This run uses the ASAP7 PDK with modified .lib files. The gates' delay, capacitance and power values were changed, so the results differ from those of the original ASAP7. The other PDK files (.lef, .gds, wire RC) are unchanged.

[src/rtl/dice_roller_bcd_pkg.sv]
// dice_pkg: shared types and constants for the dice roller.
//   DIE_MAX  : die maxima as 12-bit BCD (d4, d6, d8, d10, d12, d20, d100),
//              indexed by button number.
//   state_t  : roll controller states.
//   die_max  : safe table lookup (out-of-range index falls back to d4).
//   seg7     : BCD digit to {g..a} segment pattern, codes A-F blank.
package dice_pkg;

    localparam int NUM_DICE = 7;

    localparam logic [11:0] DIE_MAX [NUM_DICE] = '{
        12'h004, 12'h006, 12'h008, 12'h010, 12'h012, 12'h020, 12'h100
    };

    typedef enum logic {
        ST_IDLE = 1'b0,
        ST_ROLL = 1'b1
    } state_t;

    function automatic logic [11:0] die_max(input logic [2:0] sel);
        logic [11:0] v;
        v = DIE_MAX[0];
        for (int i = 0; i < NUM_DICE; i++) begin
            if (sel == 3'(i)) v = DIE_MAX[i];
        end
        return v;
    endfunction

    function automatic logic [6:0] seg7(input logic [3:0] d);
        logic [6:0] s;
        case (d)
            4'd0:    s = 7'h3F;
            4'd1:    s = 7'h06;
            4'd2:    s = 7'h5B;
            4'd3:    s = 7'h4F;
            4'd4:    s = 7'h66;
            4'd5:    s = 7'h6D;
            4'd6:    s = 7'h7D;
            4'd7:    s = 7'h07;
            4'd8:    s = 7'h7F;
            4'd9:    s = 7'h6F;
            default: s = 7'h00;
        endcase
        return s;
    endfunction

endpackage

[src/rtl/dice_roller_bcd_if.sv]
// Button / display bundle of the dice roller.
//   i_btn          raw die-select buttons, active high
//   i_seg_pol      1 = segments active high
//   i_com_pol      1 = commons active high
//   o_seg          {dp,g..a}, polarity applied
//   o_com          digit commons, bit 0 = units, polarity applied
//   o_result       latched BCD result
//   o_result_valid high while a released roll is shown
//   o_rolling      high while a die button is held
interface dice_roller_bcd_if #(
    parameter int NUM_DIGITS = 3,
    parameter int NUM_BTNS   = 7
);
    logic [NUM_BTNS-1:0]     i_btn;
    logic                    i_seg_pol;
    logic                    i_com_pol;
    logic [7:0]              o_seg;
    logic [NUM_DIGITS-1:0]   o_com;
    logic [4*NUM_DIGITS-1:0] o_result;
    logic                    o_result_valid;
    logic                    o_rolling;

    modport master (
        output i_btn, i_seg_pol, i_com_pol,
        input  o_seg, o_com, o_result, o_result_valid, o_rolling
    );

    modport slave (
        input  i_btn, i_seg_pol, i_com_pol,
        output o_seg, o_com, o_result, o_result_valid, o_rolling
    );
endinterface

[src/rtl/dice_roller_bcd_debounce.sv]
// btn_debounce: 2-flop synchroniser plus agreement counter for one button.
//   clk, rst_n : clock, synchronous active-low reset
//   tick       : sample strobe from the shared prescaler
//   raw        : asynchronous button input
//   level      : debounced level, flips after DEB_SAMPLES consecutive
//                tick samples that disagree with it
module btn_debounce #(
    parameter int DEB_SAMPLES = 3
) (
    input  logic clk,
    input  logic rst_n,
    input  logic tick,
    input  logic raw,
    output logic level
);
    localparam int CW = $clog2(DEB_SAMPLES + 1);

    logic [1:0]    r_sync;
    logic [CW-1:0] r_cnt;
    logic          r_level;

    always_ff @(posedge clk) begin
        if (!rst_n) begin
            r_sync  <= 2'b00;
            r_cnt   <= '0;
            r_level <= 1'b0;
        end else begin
            r_sync <= {r_sync[0], raw};
            if (tick) begin
                // Any sample agreeing with the current level restarts the run.
                if (r_sync[1] == r_level) begin
                    r_cnt <= '0;
                end else if (r_cnt == CW'(DEB_SAMPLES - 1)) begin
                    r_level <= r_sync[1];
                    r_cnt   <= '0;
                end else begin
                    r_cnt <= r_cnt + CW'(1);
                end
            end
        end
    end

    assign level = r_level;
endmodule

[src/rtl/dice_roller_bcd.sv]
// dice_roller_bcd: debounced die select, BCD spin counter, result latch
// and multiplexed 7-segment scan with leading-zero blanking.
//   clk, rst_n : clock, synchronous active-low reset
//   bus        : buttons, polarity controls and display/result outputs
//
// state   | meaning
// --------+----------------------------------------------------------
// ST_IDLE | showing last result, waiting for a rising edge of any button
// ST_ROLL | button held, counter spinning max..1 for the latched die
module dice_roller_bcd
    import dice_pkg::*;
#(
    parameter int NUM_DIGITS    = 3,
    parameter int NUM_BTNS      = 7,
    parameter int PRESCALE_BITS = 10,
    parameter int DEB_SAMPLES   = 3,
    parameter int SCAN_BITS     = 4
) (
    input  logic              clk,
    input  logic              rst_n,
    dice_roller_bcd_if.slave  bus
);
    localparam int RW = 4 * NUM_DIGITS;

    logic [PRESCALE_BITS-1:0] r_presc;
    logic                     w_tick;
    logic [NUM_BTNS-1:0]      w_level;
    logic                     w_any;
    logic                     r_prev_any;
    logic [2:0]               w_low;

    state_t      r_state, w_state_nxt;
    logic        w_load, w_step, w_latch;
    logic [2:0]  r_die_sel;
    logic [11:0] r_cnt;
    logic [15:0] w_cnt16;
    logic [RW-1:0] r_result;
    logic        r_valid;

    logic [SCAN_BITS-1:0]  r_scan;
    logic [1:0]            r_idx;
    logic [RW-1:0]         w_upper;
    logic                  w_blank;
    logic [7:0]            w_seg_l;
    logic [NUM_DIGITS-1:0] w_com_l;
    logic [7:0]            r_seg;
    logic [NUM_DIGITS-1:0] r_com;

    function automatic logic [11:0] bcd_dec(input logic [11:0] v);
        logic [11:0] r;
        logic        borrow;
        r      = v;
        borrow = 1'b1;
        for (int d = 0; d < 3; d++) begin
            if (borrow) begin
                if (r[4*d +: 4] == 4'd0) begin
                    r[4*d +: 4] = 4'd9;
                end else begin
                    r[4*d +: 4] = r[4*d +: 4] - 4'd1;
                    borrow      = 1'b0;
                end
            end
        end
        return r;
    endfunction

    always_ff @(posedge clk) begin
        if (!rst_n) r_presc <= '0;
        else        r_presc <= r_presc + PRESCALE_BITS'(1);
    end
    assign w_tick = (r_presc == '0);

    for (genvar g = 0; g < NUM_BTNS; g++) begin : g_deb
        btn_debounce #(.DEB_SAMPLES(DEB_SAMPLES)) u_deb (
            .clk   (clk),
            .rst_n (rst_n),
            .tick  (w_tick),
            .raw   (bus.i_btn[g]),
            .level (w_level[g])
        );
    end

    assign w_any = |w_level;

    always_comb begin
        w_low = 3'd0;
        for (int i = NUM_BTNS - 1; i >= 0; i--) begin
            if (w_level[i]) w_low = 3'(i);
        end
    end

    always_comb begin
        w_state_nxt = r_state;
        w_load      = 1'b0;
        w_step      = 1'b0;
        w_latch     = 1'b0;
        case (r_state)
            ST_IDLE: begin
                if (w_any && !r_prev_any) begin
                    w_state_nxt = ST_ROLL;
                    w_load      = 1'b1;
                end
            end
            ST_ROLL: begin
                if (w_any) begin
                    w_step = 1'b1;
                end else begin
                    w_state_nxt = ST_IDLE;
                    w_latch     = 1'b1;
                end
            end
            default: w_state_nxt = ST_IDLE;
        endcase
    end

    assign w_cnt16 = {4'h0, r_cnt};

    // r_prev_any resets high so a level already high cannot look like an edge.
    always_ff @(posedge clk) begin
        if (!rst_n) begin
            r_state    <= ST_IDLE;
            r_prev_any <= 1'b1;
            r_die_sel  <= 3'd0;
            r_cnt      <= 12'h001;
            r_result   <= RW'(1);
            r_valid    <= 1'b0;
        end else begin
            r_state    <= w_state_nxt;
            r_prev_any <= w_any;
            if (w_load) begin
                r_die_sel <= w_low;
                r_cnt     <= die_max(w_low);
                r_valid   <= 1'b0;
            end else if (w_step) begin
                r_cnt <= (r_cnt == 12'h001) ? die_max(r_die_sel) : bcd_dec(r_cnt);
            end
            if (w_latch) begin
                r_result <= w_cnt16[RW-1:0];
                r_valid  <= 1'b1;
            end
        end
    end

    always_ff @(posedge clk) begin
        if (!rst_n) begin
            r_scan <= '0;
            r_idx  <= 2'd0;
        end else begin
            r_scan <= r_scan + SCAN_BITS'(1);
            if (r_scan == '1) begin
                r_idx <= (r_idx == 2'(NUM_DIGITS - 1)) ? 2'd0 : r_idx + 2'd1;
            end
        end
    end

    // A digit is blank when it and everything above it is zero (units never).
    assign w_upper = r_result >> {r_idx, 2'b00};
    assign w_blank = (r_idx != 2'd0) && (w_upper == '0);
    assign w_seg_l = w_blank ? 8'h00 : {1'b0, seg7(w_upper[3:0])};
    assign w_com_l = (w_blank || r_state == ST_ROLL) ? '0
                   : (NUM_DIGITS'(1) << r_idx);

    always_ff @(posedge clk) begin
        if (!rst_n) begin
            r_seg <= {8{~bus.i_seg_pol}};
            r_com <= {NUM_DIGITS{~bus.i_com_pol}};
        end else begin
            r_seg <= w_seg_l ^ {8{~bus.i_seg_pol}};
            r_com <= w_com_l ^ {NUM_DIGITS{~bus.i_com_pol}};
        end
    end

    assign bus.o_seg          = r_seg;
    assign bus.o_com          = r_com;
    assign bus.o_result       = r_result;
    assign bus.o_result_valid = r_valid;
    assign bus.o_rolling      = (r_state == ST_ROLL);
endmodule

[src/flat_wrapper.sv]
// flat-port wrapper written by rule: the top's interface ports become plain ports
module dice_roller_bcd_flat import dice_pkg::*;
#(
    parameter int NUM_DIGITS    = 3,
    parameter int NUM_BTNS      = 7,
    parameter int PRESCALE_BITS = 10,
    parameter int DEB_SAMPLES   = 3,
    parameter int SCAN_BITS     = 4
)
  (clk, rst_n, bus_i_btn, bus_i_seg_pol, bus_i_com_pol, bus_o_seg, bus_o_com, bus_o_result, bus_o_result_valid, bus_o_rolling);
  dice_roller_bcd_if #(.NUM_DIGITS(NUM_DIGITS), .NUM_BTNS(NUM_BTNS)) bus_i ();
  input  logic clk;
  input  logic rst_n;
  input wire logic [$bits(bus_i.i_btn)-1:0] bus_i_btn;
  input wire logic [$bits(bus_i.i_seg_pol)-1:0] bus_i_seg_pol;
  input wire logic [$bits(bus_i.i_com_pol)-1:0] bus_i_com_pol;
  output wire logic [$bits(bus_i.o_seg)-1:0] bus_o_seg;
  output wire logic [$bits(bus_i.o_com)-1:0] bus_o_com;
  output wire logic [$bits(bus_i.o_result)-1:0] bus_o_result;
  output wire logic [$bits(bus_i.o_result_valid)-1:0] bus_o_result_valid;
  output wire logic [$bits(bus_i.o_rolling)-1:0] bus_o_rolling;
  assign bus_i.i_btn = bus_i_btn;
  assign bus_i.i_seg_pol = bus_i_seg_pol;
  assign bus_i.i_com_pol = bus_i_com_pol;
  assign bus_o_seg = bus_i.o_seg;
  assign bus_o_com = bus_i.o_com;
  assign bus_o_result = bus_i.o_result;
  assign bus_o_result_valid = bus_i.o_result_valid;
  assign bus_o_rolling = bus_i.o_rolling;
  dice_roller_bcd #(.NUM_DIGITS(NUM_DIGITS), .NUM_BTNS(NUM_BTNS), .PRESCALE_BITS(PRESCALE_BITS), .DEB_SAMPLES(DEB_SAMPLES), .SCAN_BITS(SCAN_BITS)) u_core (.clk(clk), .rst_n(rst_n), .bus(bus_i));
endmodule
[config.mk]
export PLATFORM = asap7
export DESIGN_NAME = dice_roller_bcd_flat
export DESIGN_NICKNAME = d
export VERILOG_FILES = /design/src/rtl/dice_roller_bcd_pkg.sv /design/src/rtl/dice_roller_bcd_if.sv /design/src/rtl/dice_roller_bcd_debounce.sv /design/src/rtl/dice_roller_bcd.sv /design/src/flat_wrapper.sv
export SDC_FILE = /design/constraint.sdc
export NUM_CORES = 1
export LEC_CHECK = 0
export BUFFER_PORTS_ARGS = -buffer_cell BUFx2_ASAP7_75t_R
export CAP_MARGIN = 20
export CORE_MARGIN = 1.5
export CORE_UTILIZATION = 45
export CORNER = WC
export DETAILED_ROUTE_END_ITERATION = 16
export GPL_TIMING_DRIVEN = 0
export PLACE_DENSITY_LB_ADDON = 0.2
export SETUP_SLACK_MARGIN = 40.0
export SLEW_MARGIN = 5
export SYNTH_ARGS = -nofsm -noshare
export SYNTH_HDL_FRONTEND = slang
export SYNTH_SLANG_ARGS = --single-unit
export WC_NLDM_LIB_FILES = /design/modified/asap7sc7p5t_AO_RVT_SS_nldm_211120.lib /design/modified/asap7sc7p5t_INVBUF_RVT_SS_nldm_220122.lib /design/modified/asap7sc7p5t_OA_RVT_SS_nldm_211120.lib /design/modified/asap7sc7p5t_SIMPLE_RVT_SS_nldm_211120.lib /design/modified/asap7sc7p5t_SEQ_RVT_SS_nldm_220123.lib
[constraint.sdc]
# times in ps, capacitances in fF
create_clock -name clk -period 780 [get_ports clk]
set_input_delay 156 -clock clk [delete_from_list [all_inputs] [get_ports clk]]
set_output_delay 156 -clock clk [all_outputs]
set_load 1 [all_outputs]
[asap7_excerpts/config.mk]
# Excerpt of asap7/config.mk
# A value set with ?= is a default, which the design's own settings replace.
export DONT_USE_CELLS          = *x1p*_ASAP7* *xp*_ASAP7*
export DONT_USE_CELLS          += SDF* ICG*
export IO_PLACER_H             ?= M4
export IO_PLACER_V             ?= M5
export PLACE_DENSITY ?= 0.60
export MIN_ROUTING_LAYER       ?= M2
export MIN_CLK_ROUTING_LAYER   ?= M4
export MAX_ROUTING_LAYER       ?= M7
[asap7_excerpts/tech.lef]
# Excerpt of asap7/lef/asap7_tech_1x_201209.lef
LAYER M2
  TYPE ROUTING ;
  DIRECTION HORIZONTAL ;
  WIDTH 0.018 ;
  PITCH 0.045 0.036 ;
END M2
LAYER M3
  TYPE ROUTING ;
  DIRECTION VERTICAL ;
  PITCH 0.036 ;
  WIDTH 0.018 ;
END M3
LAYER M4
  TYPE ROUTING ;
  DIRECTION HORIZONTAL ;
  PITCH 0.048 ;
  WIDTH 0.024 ;
END M4
LAYER M5
  TYPE ROUTING ;
  DIRECTION VERTICAL ;
  PITCH 0.048 ;
  WIDTH 0.024 ;
END M5
LAYER M6
  TYPE ROUTING ;
  DIRECTION HORIZONTAL ;
  PITCH 0.064 ;
  WIDTH 0.032 ;
END M6
LAYER M7
  TYPE ROUTING ;
  DIRECTION VERTICAL ;
  PITCH 0.064 ;
  WIDTH 0.032 ;
  TYPE ROUTING ;
  DIRECTION VERTICAL ;
END M7
# Excerpt of asap7/lef/asap7sc7p5t_28_R_1x_220121a.lef
SITE asap7sc7p5t
  CLASS CORE ;
  SIZE 0.054 BY 0.270 ;
END asap7sc7p5t
[asap7_excerpts/setRC.tcl]
# Excerpt of asap7/setRC.tcl
# Resistance in kohm and capacitance in fF, per um of wire. Final timing uses extracted values instead.
set_layer_rc -layer M2 -resistance 4.62311E-02 -capacitance 1.84542E-01
set_layer_rc -layer M3 -resistance 3.63251E-02 -capacitance 1.53955E-01
set_layer_rc -layer M4 -resistance 2.03083E-02 -capacitance 1.89434E-01
set_layer_rc -layer M5 -resistance 1.93005E-02 -capacitance 1.71593E-01
set_layer_rc -layer M6 -resistance 1.18619E-02 -capacitance 1.76146E-01
set_layer_rc -layer M7 -resistance 1.25311E-02 -capacitance 1.47030E-01
set_wire_rc -signal -resistance 3.23151E-02 -capacitance 1.73323E-01
set_wire_rc -clock -resistance 5.13971E-02 -capacitance 1.44549E-01
[asap7_excerpts/modified/cells.lib]
/* Modified .lib (not the original ASAP7 values) */
/* An excerpt, not the whole library; the values are the modified ones that the flow read. It holds,
   for a selection of cell families, the type with the most total area after synthesis. It also
   covers part of the worst setup path after layout. Delay tables are given for some arcs of that
   path, cut to the rows and columns near its slews and loads. Of an arc's conditions, only those
   that set its delay on the path are kept. Further tables are examples, with their first few index
   points only. All files have the units and conditions of the first. Other cells, attributes and
   tables are omitted. */
/* /design/modified/asap7sc7p5t_AO_RVT_SS_nldm_211120.lib (modified) */
library (asap7sc7p5t_AO_RVT_SS_nldm_211120) {
  delay_model : table_lookup;
  capacitive_load_unit (1,ff);
  leakage_power_unit : "1pW";
  time_unit : "1ps";
  voltage_unit : "1V";
  input_threshold_pct_fall : 50;
  input_threshold_pct_rise : 50;
  nom_voltage : 0.63;
  output_threshold_pct_fall : 50;
  output_threshold_pct_rise : 50;
  slew_lower_threshold_pct_fall : 10;
  slew_lower_threshold_pct_rise : 10;
  slew_upper_threshold_pct_fall : 90;
  slew_upper_threshold_pct_rise : 90;
  lu_table_template (delay_template_7x7_x1) {
    variable_1 : input_net_transition;
    variable_2 : total_output_net_capacitance;
  }
  cell (AO21x1_ASAP7_75t_R) {
    area : 0.08748;
    leakage_power () {
      value : 957.342;
    }
    pin (Y) {
      direction : output;
      function : "(A1 * A2) + (B)";
      timing () {
        related_pin : "A1";
        timing_sense : positive_unate;
        timing_type : combinational;
        cell_rise (delay_template_7x7_x1) {
          index_1 ("5, 10, 20");
          index_2 ("0.72, 1.44");
          values ( \
            "25.7569, 31.2378", \
            "27.075, 32.5591", \
            "29.6243, 35.0726" \
          );
        }
      }
    }
    pin (A1) {
      direction : input;
      capacitance : 0.411605;
      rise_capacitance : 0.411605;
      fall_capacitance : 0.405648;
    }
    pin (A2) {
      direction : input;
      capacitance : 0.422602;
      rise_capacitance : 0.422411;
      fall_capacitance : 0.422602;
    }
    pin (B) {
      direction : input;
      capacitance : 0.423313;
      rise_capacitance : 0.420273;
      fall_capacitance : 0.423313;
    }
  }
}
/* /design/modified/asap7sc7p5t_INVBUF_RVT_SS_nldm_220122.lib (modified) */
library (asap7sc7p5t_INVBUF_RVT_SS_nldm_211120) {
  lu_table_template (delay_template_7x7_x1) {
    variable_1 : input_net_transition;
    variable_2 : total_output_net_capacitance;
  }
  cell (BUFx2_ASAP7_75t_R) {
    area : 0.0729;
    leakage_power () {
      value : 1791.61;
    }
    pin (Y) {
      direction : output;
      function : "A";
    }
    pin (A) {
      direction : input;
      capacitance : 0.511565;
      rise_capacitance : 0.511565;
      fall_capacitance : 0.511439;
    }
  }
  cell (BUFx6f_ASAP7_75t_R) {
    area : 0.1458;
    pin (Y) {
      direction : output;
      function : "A";
      timing () {
        related_pin : "A";
        timing_sense : positive_unate;
        timing_type : combinational;
        cell_rise (delay_template_7x7_x1) {
          index_1 ("10, 20, 40, 80");
          index_2 ("5.76, 11.52, 23.04");
          values ( \
            "30.2309, 37.8949, 52.5354", \
            "34.3235, 41.9866, 56.5952", \
            "41.8733, 49.6469, 64.2451", \
            "52.7735, 60.6574, 75.3128" \
          );
        }
      }
    }
    pin (A) {
      direction : input;
      capacitance : 1.13043;
      rise_capacitance : 1.13043;
      fall_capacitance : 1.1292;
    }
  }
  cell (INVx1_ASAP7_75t_R) {
    area : 0.04374;
    leakage_power () {
      value : 693.015;
    }
    pin (Y) {
      direction : output;
      function : "!A";
      timing () {
        related_pin : "A";
        timing_sense : negative_unate;
        timing_type : combinational;
        cell_rise (delay_template_7x7_x1) {
          index_1 ("5, 10");
          index_2 ("0.72, 1.44");
          values ( \
            "8.84307, 13.0147", \
            "10.4179, 14.6183" \
          );
        }
      }
    }
    pin (A) {
      direction : input;
      capacitance : 0.4688;
      rise_capacitance : 0.4688;
      fall_capacitance : 0.468271;
    }
  }
}
/* /design/modified/asap7sc7p5t_OA_RVT_SS_nldm_211120.lib (modified) */
library (asap7sc7p5t_OA_RVT_SS_nldm_211120) {
  lu_table_template (delay_template_7x7_x1) {
    variable_1 : input_net_transition;
    variable_2 : total_output_net_capacitance;
  }
  cell (OA211x2_ASAP7_75t_R) {
    area : 0.11664;
    leakage_power () {
      value : 2222.27;
    }
    pin (Y) {
      direction : output;
      function : "(A1 * B * C) + (A2 * B * C)";
    }
    pin (A1) {
      direction : input;
      capacitance : 0.533971;
      rise_capacitance : 0.531064;
      fall_capacitance : 0.533971;
    }
    pin (A2) {
      direction : input;
      capacitance : 0.568056;
      rise_capacitance : 0.568056;
      fall_capacitance : 0.567525;
    }
    pin (B) {
      direction : input;
      capacitance : 0.430632;
      rise_capacitance : 0.430632;
      fall_capacitance : 0.424723;
    }
    pin (C) {
      direction : input;
      capacitance : 0.442684;
      rise_capacitance : 0.442684;
      fall_capacitance : 0.434557;
    }
  }
  cell (OA21x2_ASAP7_75t_R) {
    area : 0.10206;
    pin (Y) {
      direction : output;
      function : "(A1 * B) + (A2 * B)";
      timing () {
        related_pin : "A1";
        timing_sense : positive_unate;
        timing_type : combinational;
        cell_rise (delay_template_7x7_x1) {
          index_1 ("80, 160, 320");
          index_2 ("5.76, 11.52");
          values ( \
            "70.938, 90.7128", \
            "86.3102, 106.089", \
            "107.71, 127.646" \
          );
        }
      }
      timing () {
        related_pin : "B";
        timing_sense : positive_unate;
        timing_type : combinational;
        when : "(A1 * !A2)";
        cell_rise (delay_template_7x7_x1) {
          index_1 ("20, 40, 80");
          index_2 ("1.44, 2.88");
          values ( \
            "36.6475, 42.6731", \
            "41.795, 47.817", \
            "50.3793, 56.5768" \
          );
        }
      }
    }
    pin (A1) {
      direction : input;
      capacitance : 0.605346;
      rise_capacitance : 0.599831;
      fall_capacitance : 0.605346;
    }
    pin (A2) {
      direction : input;
      capacitance : 0.64065;
      rise_capacitance : 0.64065;
      fall_capacitance : 0.639731;
    }
    pin (B) {
      direction : input;
      capacitance : 0.627297;
      rise_capacitance : 0.627297;
      fall_capacitance : 0.620145;
    }
  }
}
/* /design/modified/asap7sc7p5t_SIMPLE_RVT_SS_nldm_211120.lib (modified) */
library (asap7sc7p5t_SIMPLE_RVT_SS_nldm_211120) {
  lu_table_template (delay_template_7x7_x1) {
    variable_1 : input_net_transition;
    variable_2 : total_output_net_capacitance;
  }
  power_lut_template (power_template_7x7_x1) {
    variable_1 : input_transition_time;
    variable_2 : total_output_net_capacitance;
  }
  cell (AND3x1_ASAP7_75t_R) {
    area : 0.08748;
    leakage_power () {
      value : 1628.42;
    }
    pin (Y) {
      direction : output;
      function : "(A * B * C)";
      internal_power () {
        related_pin : "C";
        rise_power (power_template_7x7_x1) {
          index_1 ("5, 10, 20");
          index_2 ("0.72, 1.44, 2.88");
          values ( \
            "0.0904635, 0.0938252, 0.0972817", \
            "0.0883046, 0.0915916, 0.0950447", \
            "0.0852973, 0.0883762, 0.0917551" \
          );
        }
      }
    }
    pin (A) {
      direction : input;
      capacitance : 0.641942;
      rise_capacitance : 0.640044;
      fall_capacitance : 0.641942;
    }
    pin (B) {
      direction : input;
      capacitance : 0.598026;
      rise_capacitance : 0.598026;
      fall_capacitance : 0.587321;
    }
    pin (C) {
      direction : input;
      capacitance : 0.597101;
      rise_capacitance : 0.597101;
      fall_capacitance : 0.584328;
    }
  }
  cell (AND4x1_ASAP7_75t_R) {
    area : 0.10206;
    pin (Y) {
      direction : output;
      function : "(A * B * C * D)";
      timing () {
        related_pin : "D";
        timing_sense : positive_unate;
        timing_type : combinational;
        cell_rise (delay_template_7x7_x1) {
          index_1 ("20, 40");
          index_2 ("0.72, 1.44, 2.88");
          values ( \
            "64.0708, 73.0662, 88.2241", \
            "68.7114, 77.6595, 92.7716" \
          );
        }
      }
    }
    pin (A) {
      direction : input;
      capacitance : 0.647081;
      rise_capacitance : 0.646312;
      fall_capacitance : 0.647081;
    }
    pin (B) {
      direction : input;
      capacitance : 0.597801;
      rise_capacitance : 0.597801;
      fall_capacitance : 0.587494;
    }
    pin (C) {
      direction : input;
      capacitance : 0.593552;
      rise_capacitance : 0.593552;
      fall_capacitance : 0.581453;
    }
    pin (D) {
      direction : input;
      capacitance : 0.615983;
      rise_capacitance : 0.615983;
      fall_capacitance : 0.602318;
    }
  }
  cell (AND4x2_ASAP7_75t_R) {
    area : 0.11664;
    pin (Y) {
      direction : output;
      function : "(A * B * C * D)";
      timing () {
        related_pin : "A";
        timing_sense : positive_unate;
        timing_type : combinational;
        cell_rise (delay_template_7x7_x1) {
          index_1 ("40, 80, 160, 320");
          index_2 ("1.44, 2.88, 5.76");
          values ( \
            "78.9495, 89.1281, 105.748", \
            "94.5829, 104.8, 121.45", \
            "117.894, 128.48, 145.424", \
            "152.491, 163.654, 181.121" \
          );
        }
      }
    }
    pin (A) {
      direction : input;
      capacitance : 0.645744;
      rise_capacitance : 0.645266;
      fall_capacitance : 0.645744;
    }
    pin (B) {
      direction : input;
      capacitance : 0.59687;
      rise_capacitance : 0.59687;
      fall_capacitance : 0.585713;
    }
    pin (C) {
      direction : input;
      capacitance : 0.592624;
      rise_capacitance : 0.592624;
      fall_capacitance : 0.580405;
    }
    pin (D) {
      direction : input;
      capacitance : 0.613301;
      rise_capacitance : 0.613301;
      fall_capacitance : 0.599694;
    }
  }
  cell (AND5x2_ASAP7_75t_R) {
    area : 0.2916;
    pin (Y) {
      direction : output;
      function : "(A * B * C * D * E)";
      timing () {
        related_pin : "C";
        timing_sense : positive_unate;
        timing_type : combinational;
        cell_rise (delay_template_7x7_x1) {
          index_1 ("40, 80");
          index_2 ("5.76, 11.52");
          values ( \
            "109.117, 137.635", \
            "119.599, 148.223" \
          );
        }
      }
    }
    pin (A) {
      direction : input;
      capacitance : 1.08905;
      rise_capacitance : 1.08603;
      fall_capacitance : 1.08905;
    }
    pin (B) {
      direction : input;
      capacitance : 1.03557;
      rise_capacitance : 1.03557;
      fall_capacitance : 0.999446;
    }
    pin (C) {
      direction : input;
      capacitance : 1.06741;
      rise_capacitance : 1.06741;
      fall_capacitance : 1.03054;
    }
    pin (D) {
      direction : input;
      capacitance : 1.03192;
      rise_capacitance : 1.03192;
      fall_capacitance : 0.986497;
    }
    pin (E) {
      direction : input;
      capacitance : 1.01564;
      rise_capacitance : 1.01564;
      fall_capacitance : 0.971328;
    }
  }
  cell (NAND2x1_ASAP7_75t_R) {
    area : 0.08748;
    leakage_power () {
      value : 601.741;
    }
    pin (Y) {
      direction : output;
      function : "(!A) + (!B)";
      timing () {
        related_pin : "A";
        timing_sense : negative_unate;
        timing_type : combinational;
        cell_rise (delay_template_7x7_x1) {
          index_1 ("5, 10");
          index_2 ("0.72, 1.44, 2.88");
          values ( \
            "15.7, 20.6783, 30.4251", \
            "17.4246, 22.4456, 32.2328" \
          );
        }
      }
      internal_power () {
        related_pin : "B";
        rise_power (power_template_7x7_x1) {
          index_1 ("5, 10, 20");
          index_2 ("0.72, 1.44, 2.88");
          values ( \
            "0.209026, 0.215564, 0.22032", \
            "0.200441, 0.208628, 0.214298", \
            "0.193775, 0.198191, 0.206457" \
          );
        }
      }
    }
    pin (A) {
      direction : input;
      capacitance : 1.06363;
      rise_capacitance : 1.06363;
      fall_capacitance : 1.02628;
    }
    pin (B) {
      direction : input;
      capacitance : 1.06311;
      rise_capacitance : 1.063;
      fall_capacitance : 1.06311;
    }
  }
  cell (NOR2x1_ASAP7_75t_R) {
    area : 0.08748;
    leakage_power () {
      value : 1000.87;
    }
    pin (Y) {
      direction : output;
      function : "(!A * !B)";
      timing () {
        related_pin : "A";
        timing_sense : negative_unate;
        timing_type : combinational;
        cell_rise (delay_template_7x7_x1) {
          index_1 ("5, 10, 20");
          index_2 ("0.72, 1.44, 2.88");
          values ( \
            "21.6143, 28.8219, 43.0799", \
            "24.144, 31.4052, 45.7217", \
            "28.5234, 35.8388, 50.2425" \
          );
        }
      }
    }
    pin (A) {
      direction : input;
      capacitance : 0.949607;
      rise_capacitance : 0.922223;
      fall_capacitance : 0.949607;
    }
    pin (B) {
      direction : input;
      capacitance : 0.965211;
      rise_capacitance : 0.965211;
      fall_capacitance : 0.96347;
    }
  }
  cell (OR3x1_ASAP7_75t_R) {
    area : 0.08748;
    leakage_power () {
      value : 829.201;
    }
    pin (Y) {
      direction : output;
      function : "(A) + (B) + (C)";
      timing () {
        related_pin : "A";
        timing_sense : positive_unate;
        timing_type : combinational;
        cell_rise (delay_template_7x7_x1) {
          index_1 ("5, 10, 20");
          index_2 ("0.72, 1.44");
          values ( \
            "17.5182, 21.9562", \
            "19.1064, 23.5662", \
            "22.2735, 26.7097" \
          );
        }
      }
    }
    pin (A) {
      direction : input;
      capacitance : 0.593113;
      rise_capacitance : 0.593113;
      fall_capacitance : 0.592314;
    }
    pin (B) {
      direction : input;
      capacitance : 0.551775;
      rise_capacitance : 0.544654;
      fall_capacitance : 0.551775;
    }
    pin (C) {
      direction : input;
      capacitance : 0.552338;
      rise_capacitance : 0.542689;
      fall_capacitance : 0.552338;
    }
  }
  cell (XNOR2x2_ASAP7_75t_R) {
    area : 0.16038;
    leakage_power () {
      value : 1836.78;
    }
    pin (Y) {
      direction : output;
      function : "(A * B) + (!A * !B)";
      timing () {
        related_pin : "A";
        timing_sense : positive_unate;
        timing_type : combinational;
        when : "B";
        cell_rise (delay_template_7x7_x1) {
          index_1 ("5, 10, 20");
          index_2 ("1.44, 2.88");
          values ( \
            "44.794, 53.0607", \
            "46.653, 54.9227", \
            "50.3169, 58.5714" \
          );
        }
      }
    }
    pin (A) {
      direction : input;
      capacitance : 0.857081;
      rise_capacitance : 0.856308;
      fall_capacitance : 0.857081;
    }
    pin (B) {
      direction : input;
      capacitance : 0.815851;
      rise_capacitance : 0.815851;
      fall_capacitance : 0.734966;
    }
  }
}
/* /design/modified/asap7sc7p5t_SEQ_RVT_SS_nldm_220123.lib (modified) */
library (asap7sc7p5t_SEQ_RVT_SS_nldm_220123) {
  lu_table_template (delay_template_7x7) {
    variable_1 : input_net_transition;
    variable_2 : total_output_net_capacitance;
  }
  power_lut_template (passive_power_template_7x1) {
    variable_1 : input_transition_time;
  }
  cell (DFFHQNx1_ASAP7_75t_R) {
    area : 0.2916;
    leakage_power () {
      value : 3242.69;
    }
    pin (QN) {
      direction : output;
      function : "IQN";
      timing () {
        related_pin : "CLK";
        timing_sense : non_unate;
        timing_type : rising_edge;
        cell_rise (delay_template_7x7) {
          index_1 ("20, 40, 80");
          index_2 ("1.44, 2.88, 5.76, 11.52");
          values ( \
            "125.478, 144.623, 176.931, 235.062", \
            "135.879, 155.024, 187.326, 245.464", \
            "151.73, 170.88, 203.184, 261.309" \
          );
        }
      }
    }
    pin (CLK) {
      direction : input;
      capacitance : 0.451104;
      rise_capacitance : 0.451033;
      fall_capacitance : 0.451104;
      internal_power () {
        when : "(!D * !QN)";
        fall_power (passive_power_template_7x1) {
          index_1 ("5, 10, 20");
          values ( \
            "0.925169, 0.920858, 0.912459" \
          );
        }
      }
    }
    pin (D) {
      direction : input;
      capacitance : 0.529973;
      rise_capacitance : 0.529973;
      fall_capacitance : 0.523844;
    }
    ff (IQN,IQNN) {
      clocked_on : "CLK";
      next_state : "!D";
    }
  }
}
# results with the modified .lib
# Cells and area after synthesis, for the excerpt's cell types
# synth_cells_by_type
cell	count	total_area_um2
DFFHQNx1	92	26.827
NAND2x1	47	4.112
AND3x1	42	3.674
OA211x2	26	3.033
OA21x2	27	2.756
NOR2x1	29	2.537
INVx1	54	2.362
AO21x1	22	1.925
OR3x1	22	1.925
XNOR2x2	12	1.925
BUFx2	25	1.822
AND4x1	9	0.919
BUFx6f	6	0.875
AND4x2	5	0.583
AND5x2	1	0.292
other types (26)	101	12.378
all cells	520	67.943

# Slew, load and delay along the final worst setup path
# With extracted wires. A load is pins plus wire; the timer also models wire resistance, so a delay can differ from the table's value at that load.
# layout_launch
path_kind	register -> register
launch_clk_at_ps	111.9
# layout_path_arcs
cell	arc	edge_in_out	input_wire_delay_ps	input_transition_ps	load_cap_fF	cell_delay_ps
DFFHQNx1	CLK->QN	rise->rise	0.0	47.1	5.12	182.7
AND4x2	A->Y	rise->rise	0.5	139.9	2.80	121.8
AND5x2	C->Y	rise->rise	0.3	53.4	6.73	116.9
OA21x2	A1->Y	rise->rise	0.8	88.6	6.24	73.7
OA21x2	B->Y	rise->rise	1.3	57.0	1.28	44.7
BUFx6f	A->Y	rise->rise	0.1	20.7	7.25	36.3
AND4x1	D->Y	rise->rise	0.7	27.4	0.67	65.2
OA21x2	A2->Y	rise->rise	0.0	32.1	0.58	36.2
# layout_capture
arrival_ps	793.0
required_time_ps	865.2
setup_slack_ps	72.1

# results with the modified .lib
==> results.yml <==
power_and_ir_drop:
  p_leak_nw: 950
  powerDensity_nw_per_um2: 4700
  peakVddDrop_mv: 1.77
  pwr-share-seq_pct: 65.5
  p_sw_mw: 0.0502
  clkPwrFrac_pct: 27.7
  comb_power_share_pct: 6.8
  intPower_mw: 0.302
  switching_share_pct: 14.2
logic_synthesis:
  ys_ff_latch: 92
  async_flop_share_pct: 0
  syn_nets: 531
  ys.flop_type: "DFFHQNx1"
  seq_area_frac_synth_pct: 39.5
  synth_top_area_share_pct: 39.5
  yosys_warnings: 1
  synth_common_cells: "DFFHQNx1 (92), INVx1 (54), NAND2x1 (47)"
  yosysMostFrequentCell: "DFFHQNx1"
  ys_types: 41
  synth.cell_area_sq_um: 67.9
  syn_avg_cell_area_sq_um: 0.131
  synth_top_area_cell: "DFFHQNx1"
  synth.area.top_cells: "DFFHQNx1 (39%), NAND2x1 (6.1%), AND3x1 (5.4%)"
  syn-instance-count: 520
clock_network:
  cts_resized: 0
  cts-root-buf: "BUFx4"
  clk_pin_slew_ps: 52
  htreeDepth: 3
  cts_setup_buffers: 0
  clockBufferDepth: 2
  cts_tree: "built"
  clk_latency_ps: 116
  cts_hold_buf: 0
  cts.sinks: 92
  cts_buffers: 9
job:
  max_cap_viol_count: 0
detailed_routing:
  m3_length_microns: 619
  vias_per_cell: 6.85
  routed_wl_microns: 1240
  drtAntennaViolNets: 0
  drt_first_pass_iters: 3
  remaining_drc_errors: 0
  post_drt_wl_per_cell_microns: 1.88
  m2_length_microns: 515
  dr_total_vias: 4522
  wl_m4_microns: 81
  drtIter0Drc: 109
critical_path:
  ff2ff_path_depth: 7
  r2r-end: "u_core.r_cnt[10]"
  cp_max_fo: 9
  worstPathArrival_ps: 793
  timing.rr.start: "u_core.r_cnt[5]"
  critPathMaxStageDelay_ps: 183
  end_kind: "flip-flop"
  cp_slowest_cell: "DFFHQNx1"
  crit_type: "flip-flop to flip-flop"
  worstSetupStartpointType: "flip-flop"
  r2r_setup_slack_ps: 72
  cp.required_ps: 865
  crit_path_frequent_cell: "OA21x2"
  crit_chain: "AND4x2 -> AND5x2 -> OA21x2 -> OA21x2 -> BUFx6f -> AND4x1 -> OA21x2"
grt:
  grtUsageTotal_pct: 6.60
  grt_start_max_net_pins: 16
  grt_pass1_vias: 4055
  grt_pass1_wl_microns: 1960
  gr-total-overflow: 0
floorplan:
  die_area_sq_um: 234
  die_h_microns: 15.3
  start_util_pct: 45.6
  dieWidth_microns: 15.3
  core_sq_um: 149
  io_pins: 36
  placementRows: 45
finish:
  post-route-util_pct: 50.4
  area_growth_pct: 10.5
  drive_above_1_share_pct: 35.8
  multi_input_area_sq_um: 35.5
  num-nets-final: 576
  diodes: 0
  regArea_sq_um: 26.8
  final.fill_count: 770
sta:
  drv_slew: 0
  maxSlewHeadroom_pct: 56.3
  finalCriticalPeriod_ps: 708
  skew_ps: 11.0
  fin_crit_sh_pct: 90.8
  finalHoldViolations: 0
  final.setup.tns_ps: 0
  rsz0062_at_grt: "false"
  hold_ws_ps: 61.9
  tightest_slew_ps: 140
  max_freq_ghz: 1.41
  setup_violations: 0
min_path:
  hold_start: "bus_i_btn[4]"
  whs_path_depth: 2
  min_path_type: "input port to flip-flop"
  holdPathEnd: "u_core.g_deb[4].u_deb.r_sync[0]"
placement:
  io_buffers: 34
  hpwl_microns: 909
  gp_congestion: 0.531
outcome:
  status: "completed"
-- flip-flops by register name (all words and copies together) (netlist names) --
signal and count:
u_core.r_presc 10, u_core.g_deb.u_deb.r_sync 14, u_core.r_idx 2, u_core.g_deb.u_deb.r_cnt 14
u_core.r_prev_any 1, u_core.bus.o_result 12, u_core.bus.o_seg 8, u_core.g_deb.u_deb.level 7
u_core.bus.o_rolling 1, u_core.r_cnt 12, u_core.bus.o_result_valid 1, u_core.bus.o_com 3
u_core.r_scan 4, u_core.r_die_sel 3
-- through the flow --
stage / worst slack [ps] / cells / power (mW) / area (sq um)
floorplan: 130 / 520 / 0.259 / 67.9
detailed placement: 84.3 / 644 / 0.265 / 73.0
CTS: 77.2 / 660 / 0.354 / 75.1
global route: 53.7 / 660 / 0.359 / 75.1
global placement: 83.3 / 644 / 0.265 / 73.0
finish: 72.1 / 660 / 0.353 / 75.1
-- routing by layer --
layer | vias to the layer above | track usage (%) | part of all wire, %
M2 | 2441 | 15.0 | 42
M6 | 0 | 0 | 0
M5 | 0 | 1.99 | 1.8
M7 | - | 0 | 0
M3 | 206 | 13.4 | 50
M4 | 24 | 1.61 | 6.5
M1 | 1851 | - | -
-- power groups by stage --
stage,clock network (mW),registers (mW),logic (mW)
final,0.0979,0.231,0.0240
after CTS,0.0990,0.231,0.0242
after floorplan,0,0.240,0.0189
after global routing,0.102,0.231,0.0250
after global placement,0,0.241,0.0241
after detailed placement,0,0.241,0.0242
-- worst max path at each step --
stage,from,end,slack [ps],depth (start not counted)
floorplan,u_core.r_cnt[5],u_core.r_cnt[10],130,7
global placement,u_core.r_cnt[5],u_core.r_cnt[10],83,7
detailed placement,u_core.r_cnt[5],u_core.r_cnt[10],84,7
CTS,u_core.r_cnt[5],u_core.r_cnt[10],77,7
global route,u_core.r_cnt[5],u_core.r_cnt[10],54,7
finish,u_core.r_cnt[5],u_core.r_cnt[10],72,7
-- cell families (layout without fill, tap and decap cells) --
group	Yosys count	in the layout	synth area share, %
flip-flops	92	92	39.5
AND/OR/NAND/NOR	196	196	26.6
AO/OA/AOI/OAI	119	119	20.2
buffers and inverters	90	140	8.30
XOR/XNOR	23	23	5.43
-- critical path: cells and delay by family, from the launching register on --
family / cells / cell delay [ps]
AO/OA/AOI/OAI: 3 / 155
buffers and inverters: 1 / 36
AND/OR/NAND/NOR: 3 / 304
flip-flops: 1 / 183
-- layout by cell type, fill, tap and decap left out, types with 10 or more instances in the layout --
cell / synthesis / layout
AOI21x1: 10 / 10
OR3x1: 22 / 22
AND2x2: 27 / 27
INVx1: 54 / 55
AO21x1: 22 / 22
NOR2x1: 29 / 29
XNOR2x2: 12 / 12
AND3x1: 42 / 42
OAI21x1: 16 / 16
BUFx2: 25 / 59
NAND2x1: 47 / 47
DFFHQNx1: 92 / 92
OA21x2: 27 / 27
XOR2x2: 11 / 11
OA211x2: 26 / 26
-- cell type report --
| class | instances | area share [%] |
|---|---|---|
| plain buffers | 35 | 4.29 |
| clock buffers | 10 | 1.81 |
| clock inverters | 6 | 0.913 |
| inverters | 55 | 3.22 |
| multi-input cells | 338 | 47.2 |
| flip-flops and latches | 92 | 35.7 |
| well taps | 90 | 3.50 |
| repair buffers | 34 | 3.30 |
Power figures use the tool's default switching activity.
